--- src/rtl/inst_fetch_aligner.sv ---
// Instruction fetch aligner: a two-entry buffer of 64-bit fetch words with a single-outstanding
// refill port. Returns the RV64C instruction at pc, including 32-bit ones straddling two words.
module inst_fetch_aligner #(
    parameter int RESET_FILL = 1
) (
    input  logic        clk,
    input  logic        rst_n,
    input  logic [63:0] pc,
    input  logic        flush,
    output logic        inst_valid,
    output logic        inst_compressed,
    output logic [31:0] inst,
    output logic        request,
    output logic        mem_req,
    output logic [63:0] mem_addr,
    input  logic        mem_ready,
    input  logic        mem_rvalid,
    input  logic [63:0] mem_rdata
);

    typedef enum logic [1:0] {
        IDLE = 2'd0,
        REQ  = 2'd1,
        WAIT = 2'd2,
        DROP = 2'd3
    } state_t;

    // RESET_FILL is reserved: a miss right after reset starts a fill with either setting.
    localparam logic FILL_EN = 1'b1 | (RESET_FILL != 0);

    state_t      state_reg;
    logic        mem_req_reg;
    logic [63:0] mem_addr_reg;
    logic        entry_valid_reg [2];
    logic [60:0] entry_tag_reg   [2];
    logic [63:0] entry_data_reg  [2];

    logic [60:0] lo_word;
    logic [60:0] hi_word;
    logic [1:0]  half_idx;
    logic [1:0]  lo_hit_vec;
    logic [1:0]  hi_hit_vec;
    logic [1:0]  keep_vec;
    logic [1:0]  fill_vec;
    logic        lo_hit;
    logic        hi_hit;
    logic [63:0] lo_data;
    logic [63:0] hi_data;
    logic [15:0] lo_half;
    logic [15:0] next_half;
    logic        is_32;
    logic        straddle;
    logic        complete;
    logic        miss_needed;
    logic [60:0] miss_word;
    logic        fill_en;
    logic        fill_sel;
    logic        unused_pc_bit;

    assign unused_pc_bit = pc[0];
    assign lo_word  = pc[63:3];
    assign hi_word  = lo_word + 61'd1;
    assign half_idx = pc[2:1];

    genvar gi;
    generate
        for (gi = 0; gi < 2; gi++) begin : g_lookup
            assign lo_hit_vec[gi] = entry_valid_reg[gi] && (entry_tag_reg[gi] == lo_word);
            assign hi_hit_vec[gi] = entry_valid_reg[gi] && (entry_tag_reg[gi] == hi_word);
            // An entry is worth keeping if it holds a word the current pc still needs.
            assign keep_vec[gi]   = lo_hit_vec[gi] || ((half_idx == 2'd3) && hi_hit_vec[gi]);
            assign fill_vec[gi]   = fill_en && (fill_sel == 1'(gi));
        end
    endgenerate

    assign lo_hit  = |lo_hit_vec;
    assign hi_hit  = |hi_hit_vec;
    assign lo_data = lo_hit_vec[1] ? entry_data_reg[1] : entry_data_reg[0];
    assign hi_data = hi_hit_vec[1] ? entry_data_reg[1] : entry_data_reg[0];
    assign lo_half = lo_data[{half_idx, 4'b0000} +: 16];

    always_comb begin
        next_half = hi_data[15:0];
        if (half_idx != 2'd3) begin
            next_half = lo_data[{half_idx + 2'd1, 4'b0000} +: 16];
        end
    end

    assign is_32       = (lo_half[1:0] == 2'b11);
    assign straddle    = is_32 && (half_idx == 2'd3);
    assign complete    = lo_hit && (!straddle || hi_hit);
    assign miss_needed = !lo_hit || (straddle && !hi_hit);
    assign miss_word   = lo_hit ? hi_word : lo_word;

    assign inst_valid      = complete && (state_reg != DROP) && !flush;
    // Gate with inst_valid so idle/reset outputs read as zero rather than stale buffer bits.
    assign inst_compressed = inst_valid && !is_32;
    assign inst            = !inst_valid ? 32'h0000_0000 :
                             is_32       ? {next_half, lo_half} : {16'h0000, lo_half};

    assign request  = (state_reg != IDLE);
    assign mem_req  = mem_req_reg && !flush;
    assign mem_addr = mem_addr_reg;

    assign fill_en = (state_reg == WAIT) && mem_rvalid && !flush;

    always_comb begin
        fill_sel = 1'b0;
        if (keep_vec[0]) begin
            fill_sel = 1'b1;
        end else if (keep_vec[1]) begin
            fill_sel = 1'b0;
        end else if (!entry_valid_reg[0]) begin
            fill_sel = 1'b0;
        end else if (!entry_valid_reg[1]) begin
            fill_sel = 1'b1;
        end
    end

    always_ff @(posedge clk or negedge rst_n) begin
        if (!rst_n) begin
            state_reg    <= IDLE;
            mem_req_reg  <= 1'b0;
            mem_addr_reg <= '0;
        end else begin
            case (state_reg)
                IDLE: begin
                    if (miss_needed && !flush && FILL_EN) begin
                        state_reg    <= REQ;
                        mem_req_reg  <= 1'b1;
                        mem_addr_reg <= {miss_word, 3'b000};
                    end
                end
                REQ: begin
                    // A flush withdraws the request before it can be accepted.
                    if (flush) begin
                        state_reg   <= IDLE;
                        mem_req_reg <= 1'b0;
                    end else if (mem_ready) begin
                        state_reg   <= WAIT;
                        mem_req_reg <= 1'b0;
                    end
                end
                WAIT: begin
                    if (mem_rvalid) begin
                        state_reg <= IDLE;
                    end else if (flush) begin
                        state_reg <= DROP;
                    end
                end
                default: begin
                    if (mem_rvalid) begin
                        state_reg <= IDLE;
                    end
                end
            endcase
        end
    end

    always_ff @(posedge clk or negedge rst_n) begin
        if (!rst_n) begin
            for (int i = 0; i < 2; i++) begin
                entry_valid_reg[i] <= 1'b0;
                entry_tag_reg[i]   <= '0;
                entry_data_reg[i]  <= '0;
            end
        end else begin
            for (int i = 0; i < 2; i++) begin
                if (flush) begin
                    entry_valid_reg[i] <= 1'b0;
                end else if (fill_vec[i]) begin
                    entry_valid_reg[i] <= 1'b1;
                    entry_tag_reg[i]   <= mem_addr_reg[63:3];
                    entry_data_reg[i]  <= mem_rdata;
                end
            end
        end
    end

endmodule

--- config.mk ---
export PLATFORM = ihp-sg13g2
export DESIGN_NAME = inst_fetch_aligner
export DESIGN_NICKNAME = d
export VERILOG_FILES = /design/src/rtl/inst_fetch_aligner.sv
export SDC_FILE = /design/constraint.sdc
export NUM_CORES = 1
export LEC_CHECK = 0
export ABC_CLOCK_PERIOD_IN_PS = 8490
export BUFFER_PORTS_ARGS = -buffer_cell sg13g2_buf_2
export CAP_MARGIN = 20
export CELL_PAD_IN_SITES_DETAIL_PLACEMENT = 1
export CELL_PAD_IN_SITES_GLOBAL_PLACEMENT = 1
export CORE_ASPECT_RATIO = 1.4
export CORE_MARGIN = 20
export CORE_UTILIZATION = 25
export CTS_BUF_LIST = sg13g2_buf_8
export DETAILED_ROUTE_END_ITERATION = 12
export PLACE_DENSITY = 0.55
export SLEW_MARGIN = 5
export SYNTH_ARGS = -nofsm -noshare
export SYNTH_HDL_FRONTEND = slang
export SYNTH_SLANG_ARGS = --single-unit
--- constraint.sdc ---
create_clock -name clk -period 8.49 [get_ports clk]
set_clock_uncertainty 0.1 [all_clocks]
set_input_delay 0.849 -clock clk [delete_from_list [all_inputs] [get_ports clk]]
set_output_delay 0.849 -clock clk [all_outputs]
set_load 0.005 [all_outputs]
* Word level (Yosys, flattened, before mapping)
Cells that the tools add are included.
Word-level totals: register bits 316, bits of input ports 133, output and inout port bits 100, logic and storage cells 93
Operators by class: add/subtract/negate cells 2, equality and inequality tests 13, shift operators 2, multiplexer cells 25, bitwise operators 2, reduce and logical (&&, ||, !) cells 40
Operators by type and width (count):
- $eq A61 B61 Y1 | 4
- $shiftx A64 B7 Y16 | 2
- $mux W32 | 2
- $mux W64 | 1
- $add A61 B1 Y61 const B | 1
- $mux W61 | 1
- $mux W16 | 2
- $logic_and A1 B1 Y1 | 18
- $mux W2 | 6
- $mux W1 | 11
- $reduce_bool A2 Y1 | 4
- $eq A2 B2 Y1 const B | 3
- $ne A2 B2 Y1 const B | 3
- $ne A3 B3 Y1 const B | 2
- $pmux W2 S3 | 1
- $reduce_and A2 Y1 | 3
- $logic_not A1 Y1 | 5
- $logic_or A1 B1 Y1 | 4
- $reduce_and A4 Y1 | 1
- $reduce_bool A4 Y1 | 1
- $reduce_or A2 Y1 | 2
- $reduce_and A3 Y1 | 1
- $add A2 B1 Y2 const B | 1
- $eq A2 B1 Y1 const B | 1
- 3 further kinds | 4

* Longest topological paths before layout
Gate-level depths: netlist (run 1).
depth in word-level cells 12, gate-level depth with buffers 20, mapped depth without buffers 11

* Least setup slack after synthesis (run 1)
Ideal clock, no wire load.
path type input to output, start in pc[8], end out inst[18], arrival time 3.139 ns, data required time 7.541 ns, setup slack 4.402 ns, cell stages on the path 18, buffers on the path 7, path through buf_4 nand4_1 buf_4 or4_1 buf_4 or4_1 buf_2 nor4_2 mux2_1 nand3b_1 or4_1 o21ai_1 buf_8 nor3_2 nor3_1 buf_2 buf_8 and2_1
Between the ends: word-level cells in the longest chain between the ends 12, elaborated cells between the ends (all ways) 25, those cells by class add/sub (1); eq/ne (5); shift (2); mux (5); reduce/logical (12)
Ends and longest elaborated chain:
- from (decl) | line 8 | input logic [63:0] pc,
- branches (longest 11 deep; another with $add A61 B1 Y61)
- $mux W32 (*) | line 98 | assign inst = !inst_valid ? 32'h0000_0000 :
- to (decl) | line 12 | output logic [31:0] inst,
Every way passes the cells marked *.

* Worst setup path after layout (run 1)
start in pc[11], end out inst[29]
Same word-level chain as after synthesis.

==> impl_metrics.yaml, run 1 <==
power_and_ir_drop:
  ir_drop_mv: 1.203
  powerDensity_mw_per_mm2: 131.2
  p_leak_nw: 6699
grt:
  grt_pass1_wl_microns: 153300
  antenna_found_initial: 0
  grt_pass1_vias: 17460
  grt_overflow: 0
  grt.total_usage: 0.07709
  grt_max_degree: 9
layout:
  largest_reg_flops: 128
  diodes: 0
  fill_cells: 10450
  final_core_util: 0.2678
  finalNetCount: 2403
  drive_gt1_frac: 0.1328
  area_growth_syn_to_layout_pct: 5.646
synth:
  synth.largest_area_cell: "dfrbpq_1"
  ys_seq_area_frac: 0.4178
  synth.distinct_cells: 35
  netlist_area_sq_mm: 0.03705
  yosysMostFrequentCell: "mux2_1"
  ys_warn_count: 1
  syn_avg_cell_area_sq_um: 18.18
  ys_seq_elements: 316
  synth_flop_cell: "dfrbpq_1"
  netlist.area_leader.share: 0.4178
  syn_inst: 2038
  synth.top_cells.by_count: "mux2_1 (361), dfrbpq_1 (316), buf_1 (128)"
  yosys-top-cells-area: "dfrbpq_1 (42%), mux2_1 (18%), xor2_1 (4.1%), xnor2_1 (3.3%), mux4_1 (2.7%)"
worst_setup_path:
  timing.rr.start: "entry_tag_reg[22]"
  start_kind: "input port"
  regToRegSetupSlack_ns: 4.09
  cp.required_ns: 7.54
  reg2reg_depth: 15
  worst-setup-path-type: "input port to primary output"
  critPathTopFamily: "simple AND/OR/NAND/NOR gates"
  crit_chain: "buf_2, nand3_1, or4_1, nor4_1, nand4_1, a221oi_1, nand4_1, or4_1, o21ai_1, nor3_2, nor3_1, buf_1, buf_1, nor2b_1, buf_2"
  reg2reg_to: "mem_addr[45]"
  cp_max_fo: 7
  cp.arrival_ns: 5.54
  crit_slowest_cell: "nor4_1"
  crit_buf_inv: 4
  slowest_delay_ns: 0.68
  end_kind: "primary output"
floorplanning:
  tap_cells: 0
  fp.dieArea_sq_mm: 0.1810
  start_util: 0.2535
  rows: 119
  die_w_microns: 365.4
  die_h_microns: 495.5
  pin_count: 233
  fp.coreArea_sq_mm: 0.1462
placed_design:
  numPortBuffers: 228
  dp_hpwl_microns: 91110
  gp_congestion: 0.5338
route:
  metal4_length_microns: 6861
  metal3_wirelength_microns: 43270
  vias: 16380
  drt-total-wl_microns: 108700
  ant_nets: 0
  metal2_length_microns: 58550
  first_iter_violations: 1048
  viasPerCell: 7.180
  drc: 0
  routedWlPerCell_microns: 47.65
  drt_pass1_iterations: 5
clock_network:
  htree_levels: 3
  clock-root-buffer: "buf_8"
  cts_tree: "done"
  numClockSinks: 316
  cts.path.max_buffers: 3
  cts_buffers: 50
  cts-hold-fix-buffers: 0
  post-cts-setup-buffer-count: 0
  insertion_delay_ns: 0.34
  clkTransAtPathRegs_ns: 0.03
  post_cts_resized: 0
sta:
  fanout_violations: 0
  worstMarginPinSlew_ns: 0.7631
  rsz0062_at_grt: "false"
  fin_crit_sh: 0.7639
  setup_viol: 0
  relSlewSlack: 0.6957
  hold_violations: 0
  period_needed_ns: 6.485
  fmax_ghz: 0.1542
  setup_tns_ns: 0
  hold_ws_ns: 0.2182
  slew_violations: 0
hold_path:
  hp-start: "entry_data_reg[126]"
  hp-class: "flip-flop to flip-flop"
  worstHoldPathCells: 1
  whs_endpoint: "entry_data_reg[126]"
status:
  status: "finished clean"
flow_run:
  drv_cap: 0
-- cell families (layout without fill, tap and decap cells) --
| group | after synthesis | count (layout) | synth area share |
|---|---|---|---|
| other cells | 1 | 3 | 0.0001959 |
| flops | 316 | 316 | 0.4178 |
| xor+xnor | 187 | 187 | 0.07326 |
| buf+inv | 301 | 543 | 0.08335 |
| mux | 387 | 387 | 0.2035 |
| simple gates | 605 | 605 | 0.1569 |
| compound gates | 241 | 241 | 0.06495 |
-- power by group --
group          switching [W]  internal [W]  total [W]
combinational       0.000614      0.000629    0.00124
sequential          0.000299       0.00267    0.00297
clock               0.000416      0.000498   0.000920
-- metrics by stage --
stage                     std cells  area [sq um]  power (W)  worst slack [ns]
after floorplan                2040         37070   0.003699             4.402
after global placement         2218         37750   0.004223             2.036
after detailed placement       2218         37750   0.004258             2.015
after CTS                      2282         39140   0.005173             2.001
after global routing           2282         39140   0.005380             1.622
final                          2282         39140   0.005135             2.005
-- cell usage in the layout, fill, tap and decap left out --
cell type / count
xnor2_1: 83
o21ai_1: 86
nand2b_1: 57
xor2_1: 104
mux2_1: 361
buf_1: 185
and3_1: 10
nor2_1: 69
inv_8: 1
or2_1: 27
a221oi_1: 20
a21oi_1: 89
nand2_1: 89
a21o_1: 16
and4_1: 14
nor4_2: 9
or3_1: 13
dfrbpq_1: 316
or4_1: 11
buf_8: 57
nor4_1: 51
buf_2: 228
nand3b_1: 11
nor2_2: 2
nand4_1: 54
nand3_1: 37
nor3_1: 49
nor3_2: 6
and2_1: 51
a22oi_1: 30
tielo: 3
inv_1: 72
nor2b_1: 45
mux4_1: 26
-- layer usage --
metal   share of wire  track usage  up-vias
Metal1              -            -     7865
Metal2           0.54       0.2008     8027
Metal3           0.40       0.1089      486
Metal4          0.063     0.008581        6
Metal5        0.00052            0        -
-- worst max-delay path by stage --
stage,cells past startpoint,from,endpoint
6_report,15,pc[11],inst[29]
5_1_grt,15,pc[11],inst[29]
4_1_cts,15,pc[11],inst[29]
3_5_place_dp,15,pc[11],inst[29]
3_3_place_gp,15,pc[11],inst[29]
2_1_floorplan,18,pc[8],inst[18]
-- cell type report --
cell class	count	area [sq um]	area share
Multi-Input combinational cell	1420	18480	0.4720
Sequential cell	316	15480	0.3955
Timing Repair Buffer	413	3411	0.08714
Clock buffer	57	1344	0.03435
Inverter	66	359.3	0.009178
Clock inverter	7	50.80	0.001298
Tie cell	3	21.77	0.0005562
(Power assumes the default switching activity.)
==> run 2: changes to the inputs <==
- ABC_CLOCK_PERIOD_IN_PS: 8490 -> 5900
- PLACE_DENSITY: 0.55 -> 0.57
- clock period: 8.49 -> 5.9 ns (I/O delays scaled with it)
==> impl_metrics.yaml, run 2 (synthesis gave the netlist of run 1 again) <==
layout:
  fill_cells: 10430
  area_growth_syn_to_layout_pct: 5.891
  diodes: 0
  final_core_util: 0.2684
  drive_gt1_frac: 0.1356
  final_common_cell: "mux2_1"
  layout_common_cells: "mux2_1 (361), dfrbpq_1 (316), buf_2 (233)"
  finalNetCount: 2416
  largest_reg_flops: 128
route:
  first_iter_violations: 1162
  vias: 16790
  ant_nets: 0
  drc: 0
  drt-total-wl_microns: 109500
  drt_pass1_iterations: 5
  routedWlPerCell_microns: 47.75
  viasPerCell: 7.323
worst_setup_path:
  cp.arrival_ns: 4.37
  end_kind: "primary output"
  start_kind: "input port"
  worst-setup-path-type: "input port to primary output"
  cp.required_ns: 5.21
  cp_max_fo: 8
  regToRegSetupSlack_ns: 2.17
grt:
  grt.total_usage: 0.07722
  antenna_found_initial: 0
  grt_pass1_vias: 17310
  grt_pass1_wl_microns: 153000
  grt_overflow: 0
  grt_max_degree: 9
clock_network:
  clkTransAtPathRegs_ns: 0.03
  post_cts_resized: 0
  cts_tree: "done"
  clock-root-buffer: "buf_8"
  cts.path.max_buffers: 3
  numClockSinks: 316
  htree_levels: 3
  post-cts-setup-buffer-count: 0
  cts-hold-fix-buffers: 0
  insertion_delay_ns: 0.34
  cts_buffers: 50
sta:
  slew_violations: 0
  fin_crit_sh: 0.8578
  hold_violations: 0
  relSlewSlack: 0.7649
  setup_viol: 0
  rsz0062_at_grt: "false"
  worstMarginPinSlew_ns: 0.5896
  fmax_ghz: 0.1976
  fanout_violations: 0
  setup_ws_ns: 0.8388
  setup_tns_ns: 0
  period_needed_ns: 5.061
floorplanning:
  pin_count: 233
  fp.coreArea_sq_mm: 0.1462
  rows: 119
  die_h_microns: 495.5
  start_util: 0.2535
  tap_cells: 0
  die_w_microns: 365.4
  fp.dieArea_sq_mm: 0.1810
power_and_ir_drop:
  combPwrFrac: 0.245
  ir_drop_mv: 2.521
  p_clk_frac: 0.178
  sw_frac_of_total: 0.2610
  p_leak_nw: 6695
  seq_power_share: 0.577
  p_int_w: 0.005467
  powerDensity_mw_per_mm2: 188.8
  switchingPower_w: 0.001933
status:
  status: "finished clean"
flow_run:
  drv_cap: 0
placed_design:
  numPortBuffers: 228
  place_ws_ns: 0.7784
  dp_hpwl_microns: 92110
  gp_congestion: 0.5334
hold_path:
  hp-class: "flip-flop to flip-flop"
## run 2: final timing paths
path,startpoint,endpoint,cells after the start
worst max-delay path,pc[11],inst[29],18
worst min-delay path,entry_data_reg[124],entry_data_reg[124],1
worst max register to register,entry_tag_reg[73],entry_tag_reg[104],13
worst min register to register,entry_data_reg[124],entry_data_reg[124],1
max in group asynchronous,rst_n,entry_tag_reg[33],7
min in group asynchronous,rst_n,entry_data_reg[21],1
## run 2: through the flow
stage / power (W) / std cells / hold slack (ns) / instance area [sq um]
4_1_cts: 0.007454 / 2293 / 0.2197 / 39230
6_report: 0.007407 / 2293 / 0.2167 / 39230
3_5_place_dp: 0.006142 / 2231 / 0.2089 / 37850
5_1_grt: 0.007744 / 2293 / 0.2232 / 39230
3_3_place_gp: 0.006088 / 2231 / 0.1976 / 37850
2_1_floorplan: 0.005322 / 2040 / 0.1892 / 37070
## run 2: cell type report
cell class / instances / area (sq um) / share of cell area
Sequential cell: 316 / 15480 / 0.3946
Clock inverter: 5 / 38.10 / 0.0009711
Multi-Input combinational cell: 1420 / 18480 / 0.4709
Clock buffer: 57 / 1344 / 0.03427
Tie cell: 3 / 21.77 / 0.0005549
Timing Repair Buffer: 426 / 3514 / 0.08958
Inverter: 66 / 359.3 / 0.009156
## run 2: power by group through the flow
stage / combinational [W] / sequential, W / clock (W)
2_1_floorplan: 0.00123 / 0.00409 / 0
3_3_place_gp: 0.00181 / 0.00428 / 0
3_5_place_dp: 0.00183 / 0.00431 / 0
4_1_cts: 0.00184 / 0.00429 / 0.00133
5_1_grt: 0.00198 / 0.00436 / 0.00141
6_report: 0.00182 / 0.00427 / 0.00132
## run 2: per-layer routing
metal,wire [microns],vias to the layer above,track usage
Metal5,17,-,0
Metal4,7160,12,0.007488
Metal3,43250,622,0.1081
Metal2,59060,8265,0.2034
Metal1,-,7892,-
## run 2: worst max-delay path, stage by stage
cell and delay [ns]:
buf_2 0.13, nand3_1 0.33, or4_1 0.39, buf_1 0.25, buf_1 0.21, nor3_2 0.24
buf_1 0.22, nand4_1 0.16, nand3b_1 0.11, nand4_1 0.16, or4_1 0.26, o21ai_1 0.30
nor3_2 0.23, nor3_1 0.12, buf_1 0.19, buf_2 0.19, nor2b_1 0.17, buf_2 0.11
==> run 3: changes to the inputs <==
- CAP_MARGIN: 20 -> unset
- CELL_PAD_IN_SITES_DETAIL_PLACEMENT: 1 -> unset
- CELL_PAD_IN_SITES_GLOBAL_PLACEMENT: 1 -> unset
- PLACE_DENSITY: 0.57 -> 0.5
==> impl_metrics.yaml, run 3 (synthesis gave the netlist of run 1 again) <==
grt:
  grt_overflow: 0
  grt_max_degree: 9
  grt_pass1_wl_microns: 147700
  antenna_found_initial: 0
  grt_pass1_vias: 16900
  grt.total_usage: 0.07490
clock_network:
  post-cts-setup-buffer-count: 0
  insertion_delay_ns: 0.32
  clock-root-buffer: "buf_8"
  cts_tree: "done"
  htree_levels: 3
  cts-hold-fix-buffers: 0
  cts.path.max_buffers: 3
  numClockSinks: 316
  post_cts_resized: 0
  cts_buffers: 49
  clkTransAtPathRegs_ns: 0.03
worst_setup_path:
  crit_slowest_cell: "or4_1"
  regToRegSetupSlack_ns: 2.13
  cp_max_fo: 8
  start_kind: "input port"
  reg2reg_depth: 13
  cp.arrival_ns: 4.39
  worst-setup-path-type: "input port to primary output"
  timing.rr.start: "entry_tag_reg[73]"
  crit_path_frequent_cell: "buf_1"
  crit_chain: "buf_2, nand3_1, or4_1, buf_1, nor4_1, buf_1, nand4_1, a221oi_1, nand4_1, or4_1, o21ai_1, buf_1, buf_1, o21ai_1, a21oi_1, and2_1, buf_2"
  end_kind: "primary output"
  slowest_delay_ns: 0.39
  cp.required_ns: 5.21
  reg2reg_to: "entry_tag_reg[41]"
route:
  first_iter_violations: 1351
  drc: 0
  routedWlPerCell_microns: 46.50
  ant_nets: 0
  drt_pass1_iterations: 5
  vias: 16690
  viasPerCell: 7.334
  drt-total-wl_microns: 105800
power_and_ir_drop:
  combPwrFrac: 0.246
  p_int_w: 0.005365
  seq_power_share: 0.590
  p_leak_nw: 6873
  switchingPower_w: 0.001868
  powerDensity_mw_per_mm2: 185.8
  p_clk_frac: 0.164
  sw_frac_of_total: 0.2580
  ir_drop_mv: 3.098
  power_w: 0.007240
layout:
  diodes: 0
  largest_reg_flops: 128
  finalNetCount: 2408
  drive_gt1_frac: 0.1314
  area_growth_syn_to_layout_pct: 5.186
  layout_common_cells: "mux2_1 (361), dfrbpq_1 (316), buf_2 (230)"
  final_common_cell: "mux2_1"
  final_core_util: 0.2666
placed_design:
  numPortBuffers: 228
  gp_congestion: 0.5818
  dp_hpwl_microns: 89140
sta:
  hold_violations: 0
  setup_tns_ns: 0
  relSlewSlack: 0.7685
  worstMarginPinSlew_ns: 0.5804
  period_needed_ns: 5.085
  setup_viol: 0
  slew_violations: 0
  fanout_violations: 0
  fin_crit_sh: 0.8618
  rsz0062_at_grt: "false"
  fmax_ghz: 0.1967
status:
  status: "finished clean"
floorplanning:
  start_util: 0.2535
  rows: 119
  fp.coreArea_sq_mm: 0.1462
  pin_count: 233
  tap_cells: 0
  fp.dieArea_sq_mm: 0.1810
  die_w_microns: 365.4
  die_h_microns: 495.5
hold_path:
  worstHoldPathCells: 1
  whs_endpoint: "entry_data_reg[121]"
  hp-start: "entry_data_reg[121]"
  hp-class: "flip-flop to flip-flop"
flow_run:
  drv_cap: 0
## run 3: worst max path at each step
stage | startpoint | to | slack, ns
floorplan | pc[8] | inst[18] | 2.33
global placement | pc[11] | inst[27] | 0.75
detailed placement | pc[11] | inst[26] | 0.81
CTS | pc[11] | inst[26] | 0.80
global route | pc[17] | inst[26] | 0.53
finish | pc[11] | inst[26] | 0.82
## run 3: layout make-up
cell class / instances / area, sq um
clock buffers: 49 / 1156
clock inverters: 2 / 14.52
fillers: 9906 / 107200
inverters: 66 / 359.3
multi-input cells: 1420 / 18480
flip-flops and latches: 316 / 15480
tie cells: 3 / 21.77
repair buffers: 419 / 3466
## run 3: metrics by stage
| step | cell area [sq um] | hold WS, ns | instances | setup WS (ns) |
|---|---|---|---|---|
| after global routing | 38970 | 0.2217 | 2275 | 0.5337 |
| after floorplan | 37070 | 0.1892 | 2040 | 2.330 |
| after detailed placement | 37800 | 0.2089 | 2224 | 0.8097 |
| after global placement | 37800 | 0.1972 | 2224 | 0.7455 |
| after CTS | 38970 | 0.2178 | 2275 | 0.8015 |
| final | 38970 | 0.2164 | 2275 | 0.8152 |
## run 3: layer usage
metal   wire length (microns)  track usage  part of all wire  up-vias
Metal5                     43            0           0.00041        -
Metal1                      -            -                 -     7854
Metal4                   9375      0.01467             0.089       18
Metal3                  40240       0.1010              0.38      719
Metal2                  56140       0.1947              0.53     8094
## run 3: power by group through the flow
stage	registers, W	clock network [W]	logic, W
2_1_floorplan	0.00409	0	0.00123
3_3_place_gp	0.00429	0	0.00178
3_5_place_dp	0.00431	0	0.00179
4_1_cts	0.00428	0.00120	0.00180
5_1_grt	0.00435	0.00128	0.00195
6_report	0.00427	0.00119	0.00178
## run 3: worst max-delay path: cells and delay by family
kind	cells	cell delay (ns)
and+or+nand+nor	7	1.75
buffers and inverters	6	1.28
AOI/OAI and AO/OA	4	0.77
